## src/rtl/csit_luks_pkg.sv

```systemverilog
// Shared types and defaults for the tt_um_csit_luks SPI bus arbitration logic.
package csit_luks_pkg;

  typedef enum logic [1:0] {
    OWN_NONE  = 2'b00,
    OWN_FLASH = 2'b01,
    OWN_SENS  = 2'b10
  } owner_e;

  typedef enum logic [1:0] {
    ST_IDLE,
    ST_GNT_FLASH,
    ST_GNT_SENS,
    ST_GAP
  } arb_state_e;

  localparam int unsigned DEF_GAP_CYCLES     = 2;
  localparam int unsigned DEF_TIMEOUT_CYCLES = 1024;

  // Counter width able to hold n, never narrower than one bit.
  function automatic int unsigned cnt_width(input int unsigned n);
    return (n == 0) ? 1 : $clog2(n + 1);
  endfunction

endpackage

```

## src/rtl/arb_cycle_timer.sv

```systemverilog
// Loadable up/down cycle counter with a terminal-count flag against a supplied value.
module arb_cycle_timer #(
  parameter int unsigned WIDTH    = 1,
  parameter bit          COUNT_UP = 1'b1
) (
  input  logic             clk,
  input  logic             rst,
  input  logic             load,
  input  logic [WIDTH-1:0] load_val,
  input  logic             en,
  input  logic [WIDTH-1:0] tc_val,
  output logic             tc
);

  logic [WIDTH-1:0] count_q;
  logic [WIDTH-1:0] count_d;

  always_comb begin
    count_d = count_q;
    if (load) begin
      count_d = load_val;
    end else if (en) begin
      count_d = COUNT_UP ? (count_q + 1'b1) : (count_q - 1'b1);
    end
  end

  always_ff @(posedge clk) begin
    if (rst) begin
      count_q <= '0;
    end else begin
      count_q <= count_d;
    end
  end

  assign tc = (count_q == tc_val);

endmodule

```

## src/rtl/spi_bus_arbiter.sv

```systemverilog
// Round-robin owner of the shared SPI pins between the flash boot reader and the
// sensor reader, with a CS guard gap between owners and a grant watchdog.
module spi_bus_arbiter
  import csit_luks_pkg::*;
#(
  parameter int unsigned GAP_CYCLES     = DEF_GAP_CYCLES,
  parameter int unsigned TIMEOUT_CYCLES = DEF_TIMEOUT_CYCLES
) (
  input  logic       clk,
  input  logic       rst,
  input  logic       flash_req,
  output logic       flash_gnt,
  input  logic       flash_sclk,
  input  logic       flash_cs_n,
  input  logic       flash_mosi,
  input  logic       sens_req,
  output logic       sens_gnt,
  input  logic       sens_sclk,
  input  logic       sens_cs_n,
  output logic       spi_sclk,
  output logic       spi_mosi,
  output logic       flash_cs_o,
  output logic       sens_cs_o,
  output logic [1:0] owner,
  output logic       busy,
  output logic       timeout_err
);

  localparam int unsigned WD_W  = cnt_width(TIMEOUT_CYCLES);
  localparam int unsigned GAP_W = cnt_width(GAP_CYCLES);
  localparam bit WD_ON  = (TIMEOUT_CYCLES > 0);
  localparam bit GAP_ON = (GAP_CYCLES > 0);
  localparam logic [WD_W-1:0]  WD_TERM  = WD_ON  ? WD_W'(TIMEOUT_CYCLES - 1) : '0;
  localparam logic [GAP_W-1:0] GAP_LOAD = GAP_ON ? GAP_W'(GAP_CYCLES - 1)    : '0;
  localparam arb_state_e REL_STATE = GAP_ON ? ST_GAP : ST_IDLE;

  arb_state_e state_q, state_d;
  owner_e     owner_q, owner_d;
  owner_e     last_owner_q, last_owner_d;
  logic       flash_gnt_q, flash_gnt_d;
  logic       sens_gnt_q, sens_gnt_d;
  logic       busy_q, busy_d;
  logic       timeout_err_q, timeout_err_d;
  logic       lock_flash_q, lock_flash_d;
  logic       lock_sens_q, lock_sens_d;

  logic wd_load, wd_en, wd_tc;
  logic gap_load, gap_en, gap_tc;
  logic flash_elig, sens_elig;
  logic flash_rel, sens_rel;

  arb_cycle_timer #(
    .WIDTH    (WD_W),
    .COUNT_UP (1'b1)
  ) u_watchdog (
    .clk      (clk),
    .rst      (rst),
    .load     (wd_load),
    .load_val ('0),
    .en       (wd_en),
    .tc_val   (WD_TERM),
    .tc       (wd_tc)
  );

  arb_cycle_timer #(
    .WIDTH    (GAP_W),
    .COUNT_UP (1'b0)
  ) u_gap (
    .clk      (clk),
    .rst      (rst),
    .load     (gap_load),
    .load_val (GAP_LOAD),
    .en       (gap_en),
    .tc_val   ('0),
    .tc       (gap_tc)
  );

  assign flash_elig = flash_req && !lock_flash_q;
  assign sens_elig  = sens_req && !lock_sens_q;
  assign wd_en      = (state_q == ST_GNT_FLASH) || (state_q == ST_GNT_SENS);
  assign gap_en     = (state_q == ST_GAP);
  assign flash_rel  = !flash_req || (WD_ON && wd_tc);
  assign sens_rel   = !sens_req || (WD_ON && wd_tc);

  always_comb begin
    state_d       = state_q;
    last_owner_d  = last_owner_q;
    timeout_err_d = 1'b0;
    lock_flash_d  = flash_req ? lock_flash_q : 1'b0;
    lock_sens_d   = sens_req ? lock_sens_q : 1'b0;
    wd_load       = 1'b0;
    gap_load      = 1'b0;

    unique case (state_q)
      ST_IDLE: begin
        if (flash_elig && (!sens_elig || last_owner_q == OWN_SENS)) begin
          state_d      = ST_GNT_FLASH;
          last_owner_d = OWN_FLASH;
          wd_load      = 1'b1;
        end else if (sens_elig) begin
          state_d      = ST_GNT_SENS;
          last_owner_d = OWN_SENS;
          wd_load      = 1'b1;
        end
      end
      ST_GNT_FLASH: begin
        if (flash_rel) begin
          state_d  = REL_STATE;
          gap_load = GAP_ON;
          // A watchdog release only happens with req still high.
          if (flash_req) begin
            timeout_err_d = 1'b1;
            lock_flash_d  = 1'b1;
          end
        end
      end
      ST_GNT_SENS: begin
        if (sens_rel) begin
          state_d  = REL_STATE;
          gap_load = GAP_ON;
          if (sens_req) begin
            timeout_err_d = 1'b1;
            lock_sens_d   = 1'b1;
          end
        end
      end
      ST_GAP: begin
        if (gap_tc) begin
          state_d = ST_IDLE;
        end
      end
      default: state_d = ST_IDLE;
    endcase

    flash_gnt_d = (state_d == ST_GNT_FLASH);
    sens_gnt_d  = (state_d == ST_GNT_SENS);
    busy_d      = (state_d != ST_IDLE);
    owner_d     = flash_gnt_d ? OWN_FLASH : (sens_gnt_d ? OWN_SENS : OWN_NONE);
  end

  always_ff @(posedge clk) begin
    if (rst) begin
      state_q       <= ST_IDLE;
      owner_q       <= OWN_NONE;
      last_owner_q  <= OWN_SENS;
      flash_gnt_q   <= 1'b0;
      sens_gnt_q    <= 1'b0;
      busy_q        <= 1'b0;
      timeout_err_q <= 1'b0;
      lock_flash_q  <= 1'b0;
      lock_sens_q   <= 1'b0;
    end else begin
      state_q       <= state_d;
      owner_q       <= owner_d;
      last_owner_q  <= last_owner_d;
      flash_gnt_q   <= flash_gnt_d;
      sens_gnt_q    <= sens_gnt_d;
      busy_q        <= busy_d;
      timeout_err_q <= timeout_err_d;
      lock_flash_q  <= lock_flash_d;
      lock_sens_q   <= lock_sens_d;
    end
  end

  always_comb begin
    spi_sclk   = 1'b0;
    spi_mosi   = 1'b0;
    flash_cs_o = 1'b1;
    sens_cs_o  = 1'b1;
    unique case (owner_q)
      OWN_FLASH: begin
        spi_sclk   = flash_sclk;
        spi_mosi   = flash_mosi;
        flash_cs_o = flash_cs_n;
      end
      OWN_SENS: begin
        spi_sclk  = sens_sclk;
        sens_cs_o = sens_cs_n;
      end
      default: begin
        spi_sclk = 1'b0;
      end
    endcase
  end

  assign flash_gnt   = flash_gnt_q;
  assign sens_gnt    = sens_gnt_q;
  assign owner       = owner_q;
  assign busy        = busy_q;
  assign timeout_err = timeout_err_q;

endmodule

```

## config.mk

```make
export PLATFORM = asap7
export DESIGN_NAME = spi_bus_arbiter
export DESIGN_NICKNAME = d
export VERILOG_FILES = /design/src/rtl/csit_luks_pkg.sv /design/src/rtl/arb_cycle_timer.sv /design/src/rtl/spi_bus_arbiter.sv
export SDC_FILE = /design/constraint.sdc
export NUM_CORES = 1
export LEC_CHECK = 0
export BUFFER_PORTS_ARGS = -buffer_cell BUFx2_ASAP7_75t_R
export CORE_MARGIN = 3
export CORE_UTILIZATION = 30
export CORNER = BC
export CTS_CLUSTER_SIZE = 14
export DETAILED_ROUTE_END_ITERATION = 10
export PLACE_DENSITY = 0.55
export SYNTH_ARGS = -nofsm -noshare
export SYNTH_HDL_FRONTEND = slang
export SYNTH_SLANG_ARGS = --single-unit
```

## constraint.sdc

```tcl
# times in ps, capacitances in fF
create_clock -name clk -period 558 [get_ports clk]
set_input_delay 27.9 -clock clk [delete_from_list [all_inputs] [get_ports clk]]
set_output_delay 27.9 -clock clk [all_outputs]
set_load 2 [all_outputs]
```

==> results.tsv, run 1 <==
metric	value	unit
CTS Buffer Depth	2	
Critical Path RT	584	ps
CTS tree	built	
RSZ-0062 raised after global routing	false	
Yosys Warn Count	1	
min Tclk post-route	218.0	ps
Max stage delay on crit path	51	ps
Slew Viols, Final	0	
post-route setup TNS	0	ps
#FFs+latches synth	24	
CP Launch Type	register	
Peak supply drop	1.270	mV
final setup vio count	0	
drt initial violations	2	
Starting Density	0.3226	
total core area	51.93	sq um
row cnt	26	
period utilisation layout	0.3906	
Worst Reg-to-Reg Cells	5	
vias in the first global route	1031	
DR DRC count	0	
Pre-Repair DR Iteration Count	2	
PD cells	7401	mW/mm^2
crit-path cells	OR4x1 -> OR5x1 -> AO21x1 -> OA211x2 -> NOR3x1	
Hold Path Cell Cnt	2	
largest net degree at the start of global routing	13	
Final Instance Area	19.29	sq um
crit path max fanout	6	
fmax	4588	MHz
first-pass GRT wire length	485	um
worst-margin pin slew	91.47	ps
die width	13.47	um
Worst Path Arrival	244	ps
Hold Violations, Final	0	
share of layout cells above drive strength 1	0.3082	
Slew Limit Headroom	0.7141	
vias per cell	5.540	
hold crit path type	in2reg	
synth-to-layout area growth	15.15	%
vias	1097	
Max Cap Viol	0	
cell at the slowest stage of the critical path	OR5x1	
commonest cells after routing, fill and taps aside	DFFHQNx1, BUFx2, AND3x1	
r2r endpoint	sens_gnt	
Chip Height	13.47	um
DRT antenna net count	0	
drt wl/cell	1.515	um
post-detail-place hpwl	241.9	um
RR Startpoint	u_watchdog.count_q[0]	
fin nets	157	
GR Overflow Total	0	
reg2reg setup slack	340	ps
Fin Clk Skew	2.816	ps
Root Driver	BUFx2	
leading cell type in the layout, fill and taps excluded	DFFHQNx1	
worst skew pair latency	36	ps
run status	completed	
CTS H-Tree Depth	1	
CTS Hold Bufs	0	
Clock Sinks	24	
Unique masters post-synth	23	
Final Instance Count excl. Fillers	198	
Leak	0.01143	uW
syn_nets	140	
die area	181.5	sq um
crit end category	register	
GP Congestion	0.5039	
hold_sp	flash_req	
Ant. Diodes	0	
clock buffer count from CTS	3	
routed wire length	300	um
Syn Inst Count	131	
I/O pins	19	
Setup CP Type	reg2reg	
CTS resizes	0	
Worst-path clk slew	28	ps
register area share after synthesis	0.4178	
Placed Area	19.07	sq um
hold endpoint	lock_flash_q	
Post-Synthesis Mean Instance Area	0.1279	sq um
Port Buf Inserts	18	
GRT Total Usage	0.02067	
synthesized area	16.75	sq um
DP Cell Count	195	
# Post-CTS Setup Buffers	0	
## state kept, by name, summed over array words and instances (netlist names)
name / count
u_watchdog.count_q: 11
last_owner_q: 2
owner: 2
state_q: 2
u_gap.count_q: 2
busy: 1
lock_flash_q: 1
lock_sens_q: 1
sens_gnt: 1
timeout_err: 1
## critical path, delay by kind of cell (launching register included)
kind / cells / cell delay [ps]
and+or+nand+nor: 3 / 98
DFF: 1 / 50
AOI/OAI and AO/OA: 2 / 59
## layer usage
metal | wire length, um | track usage
M3 | 128 | 0.03493
M2 | 130 | 0.04815
M5 | 12 | 0.007100
M4 | 28 | 0.01114
M7 | 0 | 0
M6 | 0 | 0
## logic make-up (layout without fill, tap and decap cells)
logic type	after synthesis	after routing	share of synthesized area
AND/OR/NAND/NOR	67	67	0.3638
flip-flops	24	24	0.4178
buffers and inverters	20	35	0.06701
AO/OA/AOI/OAI	14	14	0.09399
XOR/XNOR	6	6	0.05744
## cell usage after synthesis (all sizes together)
library cell / instances / area [sq um]
OAI21: 4 / 0.4666
AOI21: 1 / 0.1166
AO21: 5 / 0.4374
OR2: 8 / 0.6998
AND2: 7 / 0.6124
BUF: 6 / 0.5103
AOI211: 1 / 0.1750
XOR2: 3 / 0.4811
AND3: 20 / 1.764
NOR3: 2 / 0.3208
OA211: 2 / 0.2333
NOR2: 3 / 0.2624
DFFHQN: 24 / 6.998
OR5: 1 / 0.1166
NAND2: 14 / 1.225
XNOR2: 3 / 0.4811
AO221: 1 / 0.1458
OR4: 2 / 0.2041
OR3: 9 / 0.7873
AND4: 1 / 0.1021
INV: 14 / 0.6124
## worst max path at each step
stage | from | to | slack (ps) | depth (start not counted)
after CTS | u_watchdog.count_q[0] | sens_gnt | 341 | 5
final | u_watchdog.count_q[0] | sens_gnt | 340 | 5
after global placement | u_watchdog.count_q[0] | sens_gnt | 347 | 5
after global routing | u_watchdog.count_q[0] | sens_gnt | 334 | 5
after detailed placement | u_watchdog.count_q[0] | sens_gnt | 344 | 5
after floorplan | u_watchdog.count_q[0] | owner[1] | 355 | 6
## final cells by class
type                            instances  area [sq um]
Timing Repair Buffer                   18         1.312
Tap cell                               52         1.516
Multi-Input combinational cell         87         8.631
Fill cell                             240         32.64
Sequential cell                        24         6.998
Clock buffer                            3        0.2187
Inverter                               14        0.6124
## per-stage QoR
step,setup WS (ps),utilization,hold WS [ps],total power [uW]
after floorplan,355.4,-,27.36,112.9
after global placement,347.5,0.3672,43.90,119.1
after detailed placement,343.8,0.3672,44.29,119.2
after CTS,340.7,0.3714,2.813,143.7
after global routing,333.8,0.3714,1.600,147.7
final,340.0,0.3714,3.920,142.8
## report_power, final
part	total [uW]	internal (uW)	switching (uW)
Clock	26.4	7.41	19.0
Combinational	39.9	19.6	20.3
Sequential	76.4	71.7	4.67
Total	143	98.7	44.0
Note: power is estimated with default switching activity, not from simulation.
==> run 2: changes to the inputs <==
- ABC_AREA: default -> 1
- PLACE_DENSITY: 0.55 -> 0.56
- clock period: 558 -> 184 ps (I/O delays scaled with it)
==> run 2 against run 1 <==
Compared with the run above:
- die area grew 11%
- routed wire length increased by 13%
- setup slack lost 330 ps
- register-to-register slack got worse by 330 ps
- core utilization up 0.40 points
- highest routed layer unchanged
==> results.tsv, run 2 <==
metric	value	unit
Leak	0.01344	uW
Slew Viols, Final	0	
CTS tree	built	
run status	completed	
Synth Flop Type	DFFHQNx1	
die area	201.7	sq um
CTS H-Tree Depth	1	
Worst Path Arrival	205	ps
post-route setup TNS	0	ps
leading cell type in the layout, fill and taps excluded	DFFHQNx1	
Pre-Repair DR Iteration Count	2	
vias	1266	
register area share after synthesis	0.3468	
Max Cap Viol	0	
clock buffer count from CTS	3	
I/O pins	19	
worst skew pair latency	37	ps
first-pass GRT wire length	559	um
vias in the first global route	1206	
Placed Area	23.59	sq um
worst hold slack	2.211	ps
RSZ-0062 raised after global routing	false	
largest net degree at the start of global routing	15	
count leader, synth	DFFHQNx1	
post-synthesis compound-gate area fraction	0.1684	
Worst-path clk slew	32	ps
Peak supply drop	4.611	mV
synthesized area	20.18	sq um
hold crit path type	in2reg	
CP Launch Type	register	
leading area contributor after synthesis	DFFHQNx1	
total power	526.1	uW
WL M4	31	um
GR Overflow Total	0	
synth-to-layout area growth	18.78	%
Root Driver	BUFx2	
share of Yosys cell area claimed by the top area cell type	0.3468	
Hold Violations, Final	0	
xor/xnor share of the synthesized area	0.007948	
commonest cells after routing, fill and taps aside	DFFHQNx1, INVx1, BUFx2	
Fin Clk Skew	3.566	ps
M2 wire length	162	um
final setup vio count	0	
Syn Inst Count	160	
post-synthesis simple-gate area fraction	0.4046	
Biggest register	u_watchdog.count_q	
number of flip-flops in the largest register	11	
Chip Height	14.20	um
GRT Total Usage	0.02163	
GP Congestion	0.5359	
M3 wire length	137	um
DR DRC count	0	
period utilisation layout	0.9589	
Critical Path RT	213	ps
fin nets	198	
die width	14.20	um
Setup WS post-layout	7.555	ps
share of layout cells above drive strength 1	0.3191	
Clock Sinks	24	
Final Instance Area	23.97	sq um
Port Buf Inserts	18	
drt initial violations	4	
reg2reg setup slack	8	ps
Slew Limit Headroom	0.8541	
Place WS	6.530	ps
Worst Reg-to-Reg Cells	7	
fmax	5667	MHz
fraction of the mapped netlist area in adder cells	0	
crit end category	register	
row cnt	29	
min Tclk post-route	176.4	ps
FFs w/ async S/R, synth	0	
post-detail-place hpwl	287.2	um
syn_nets	169	
routed wire length	338	um
DRT antenna net count	0	
Setup CP Type	reg2reg	
Ant. Diodes	0	
Post-Synthesis Mean Instance Area	0.1261	sq um
CTS Buffer Depth	2	
drt wl/cell	1.374	um
worst-margin pin slew	46.67	ps
largest family of logic cells by synthesized area	simple AND/OR/NAND/NOR gates	
top cells by count, synth	DFFHQNx1, INVx1, NOR2x1	
#FFs+latches synth	24	
Synth area leaders	DFFHQNx1, NOR2x1, NAND2x1, AOI21x1, NOR2x2	
Yosys Warn Count	1	
total core area	63.85	sq um
vias per cell	5.146	
Unique masters post-synth	26	
Hold Path Cell Cnt	3	
crit path max fanout	7	
PD cells	21950	mW/mm^2
Starting Density	0.3161	
run 2: final timing paths:
path	from	to
hold / removal	rst	u_gap.count_q[0]
setup / recovery	state_q[1]	u_watchdog.count_q[7]
hold reg to reg	u_watchdog.count_q[9]	u_watchdog.count_q[9]
setup reg to reg	state_q[1]	u_watchdog.count_q[7]
run 2: kinds of logic after synthesis:
logic type / count (synthesis)
xor gates and xnor gates: 1
DFF: 24
and+or+nand+nor: 77
AOI/OAI and AO/OA: 30
buffers and inverters: 28
run 2: metal layers:
layer	share of wire	track usage	vias up
M1	-	-	560
M2	0.48	0.05221	664
M3	0.41	0.03686	36
M4	0.092	0.01191	6
M5	0.021	0.004642	0
M6	0	0	0
M7	0	0	-
run 2: final cells by class:
cell class | instances | area, sq um
clock buffer | 3 | 0.2187
clock inverter | 1 | 0.07290
fill | 333 | 39.88
inverter | 25 | 1.166
multi-input combinational | 108 | 11.72
sequential | 24 | 7.013
tap | 58 | 1.691
timing repair buffer | 27 | 2.085
run 2: timing repair:
action | 4_1_cts | 5_1_grt
endpoints found under the setup margin | 0 | 2
setup buffers | 0 | 0
endpoints found under the hold margin | 6 | 0
gates resized for setup | 0 | 1
hold buffers | 1 | 0
run 2: through the flow:
step                      utilization  cells
after floorplan                     -    160
after global placement         0.3695    241
after detailed placement       0.3695    241
after CTS                      0.3752    246
after global routing           0.3754    246
final                          0.3754    246
run 2: worst max-delay path, stage by stage, from the launching register on:
cell and delay, ps:
DFFHQNx1 52, BUFx3 21, NOR2x2 12, NOR2x2 22, NOR2x2 16, NAND3x1 14, AND2x2 21, NOR2x2 7
run 2: power breakdown:
| part | total, uW | internal, uW | switching (uW) |
|---|---|---|---|
| clock | 89.3 | 25.6 | 63.7 |
| combinational | 194 | 76.0 | 118 |
| sequential | 243 | 225 | 17.4 |
| total | 526 | 327 | 199 |
==> run 3: changes to the inputs <==
- ABC_AREA: 1 -> default
- PLACE_DENSITY: 0.56 -> 0.57
==> run 3 against run 2 <==
Compared with the run above:
- die area is 10% lower
- sequential cell count stayed put
- critical path depth is 2 lower
- core utilization is 4.4 points higher
- final cell count is 7.7% lower
- worst hold slack worse by 0.87 ps
==> results.tsv, run 3 (synthesis results as in run 1) <==
metric	value	unit
CTS Buffer Depth	2	
PD cells	21720	mW/mm^2
hold crit path type	in2reg	
Biggest register	u_watchdog.count_q	
DRT antenna net count	0	
min Tclk post-route	183.9	ps
crit-path cells	OR4x1 -> OR5x1 -> AO21x1 -> OA211x2 -> NOR3x1	
Pre-Repair DR Iteration Count	2	
Root Driver	BUFx2	
Clock Sinks	24	
Critical Path RT	211	ps
Hold Violations, Final	0	
Port Buf Inserts	18	
Fin Clk Skew	3.100	ps
Hold Path Cell Cnt	3	
Slew Limit Headroom	0.8824	
commonest cells after routing, fill and taps aside	BUFx2, DFFHQNx1, BUFx3	
r2r endpoint	owner[1]	
Worst Path Arrival	211	ps
RSZ-0062 raised after global routing	true	
RR Startpoint	u_watchdog.count_q[3]	
hold_sp	rst	
clock buffer count from CTS	3	
total core area	51.93	sq um
Final Instance Area	21.78	sq um
Peak supply drop	4.454	mV
vias per cell	5.291	
fin nets	185	
post-route setup TNS	0	ps
Max Cap Viol	0	
hold endpoint	u_gap.count_q[0]	
number of flip-flops in the largest register	11	
final setup vio count	0	
fmax	5437	MHz
share of layout cells above drive strength 1	0.4286	
period utilisation layout	0.9996	
CTS H-Tree Depth	1	
crit end category	register	
Slew Viols, Final	0	
first-pass GRT wire length	534	um
Leak	0.01473	uW
DR DRC count	0	
GP Congestion	0.5043	
Placed Area	20.66	sq um
die width	13.47	um
post-detail-place hpwl	276.2	um
CTS tree	built	
Ant. Diodes	0	
routed wire length	335	um
vias	1201	
leading cell type in the layout, fill and taps excluded	BUFx2	
Worst-path clk slew	31	ps
Chip Height	13.47	um
largest net degree at the start of global routing	14	
drt wl/cell	1.476	um
Setup CP Type	reg2reg	
run status	completed	
worst-margin pin slew	37.62	ps
GR Overflow Total	0	
Worst Reg-to-Reg Cells	5	
filler cell count	260	
synth-to-layout area growth	30.03	%
Place WS	-3.324	ps
Starting Density	0.3226	
Setup WS post-layout	0.07136	ps
Max stage delay on crit path	42	ps
reg2reg setup slack	0.07	ps
I/O pins	19	
die area	181.5	sq um
row cnt	26	
drt initial violations	19	
crit path max fanout	4	
vias in the first global route	1178	
GRT Total Usage	0.02270	
CP Launch Type	register	
cell at the slowest stage of the critical path	DFFHQNx1	
CTS resizes	0	
worst skew pair latency	36	ps
run 3: cell count changes in the layout (fill, tap and decap cells not counted), moves of 7 or more:
cell / previous run / this run
OR2x2: 1 / 8
AND3x1: 10 / 19
NOR2x2: 7 / 0
NOR2x1: 20 / 3
OR3x1: 1 / 9
INVx1: 22 / 14
BUFx3: 8 / 22
AOI21x1: 11 / 1
run 3: how the worst max path moves through the flow:
stage | start | slack [ps] | endpoint
floorplan | u_watchdog.count_q[0] | -18 | state_q[1]
global placement | u_watchdog.count_q[3] | -1 | state_q[1]
detailed placement | u_watchdog.count_q[3] | -3 | state_q[1]
CTS | u_watchdog.count_q[1] | -5 | sens_gnt
global route | u_watchdog.count_q[3] | -4 | sens_gnt
finish | u_watchdog.count_q[3] | 0.07 | owner[1]
run 3: cell type report:
cell class / instances / area, sq um / share of cell area
inverters: 14 / 0.6124 / 0.02811
flip-flops and latches: 24 / 6.998 / 0.3213
multi-input cells: 87 / 8.646 / 0.3969
repair buffers: 46 / 3.674 / 0.1687
well taps: 52 / 1.516 / 0.06961
clock buffers: 4 / 0.3353 / 0.01539
run 3: what timing repair did:
item,in CTS,in global routing
pin swaps,5,5
setup buffers,3,1
setup endpoints to repair,4,6
endpoints found under the hold margin,8,0
hold buffers,6,0
run 3: power by group:
| part | internal, uW | leakage [uW] | switching, uW |
|---|---|---|---|
| registers | 217 | 0.00389 | 8.19 |
| logic | 77.6 | 0.0106 | 73.5 |
| clock network | 35.4 | 0.000217 | 61.0 |
run 3: worst max-delay path: cells and delay by family, from the launching register on:
kind	cells	cell delay [ps]
and+or+nand+nor	3	78
AOI/OAI and AO/OA	2	53
DFF	1	42
run 3: per-layer routing:
layer	up-vias	wire length, um	global-route usage
M1	519	-	-
M7	-	0	0
M4	6	21	0.007865
M6	0	0	0
M2	635	144	0.05004
M3	41	159	0.04491
M5	0	9	0.006878
run 3: stage by stage:
| step | hold slack (ps) | cells | utilization | total power [uW] |
|---|---|---|---|---|
| CTS | 0.1066 | 226 | 0.4177 | 475.3 |
| detailed placement | 25.42 | 213 | 0.3978 | 376.0 |
| global route | 0.3232 | 227 | 0.4194 | 488.0 |
| floorplan | 8.662 | 131 | - | 343.3 |
| finish | 1.339 | 227 | 0.4194 | 473.2 |
| global placement | 25.28 | 213 | 0.3978 | 374.9 |
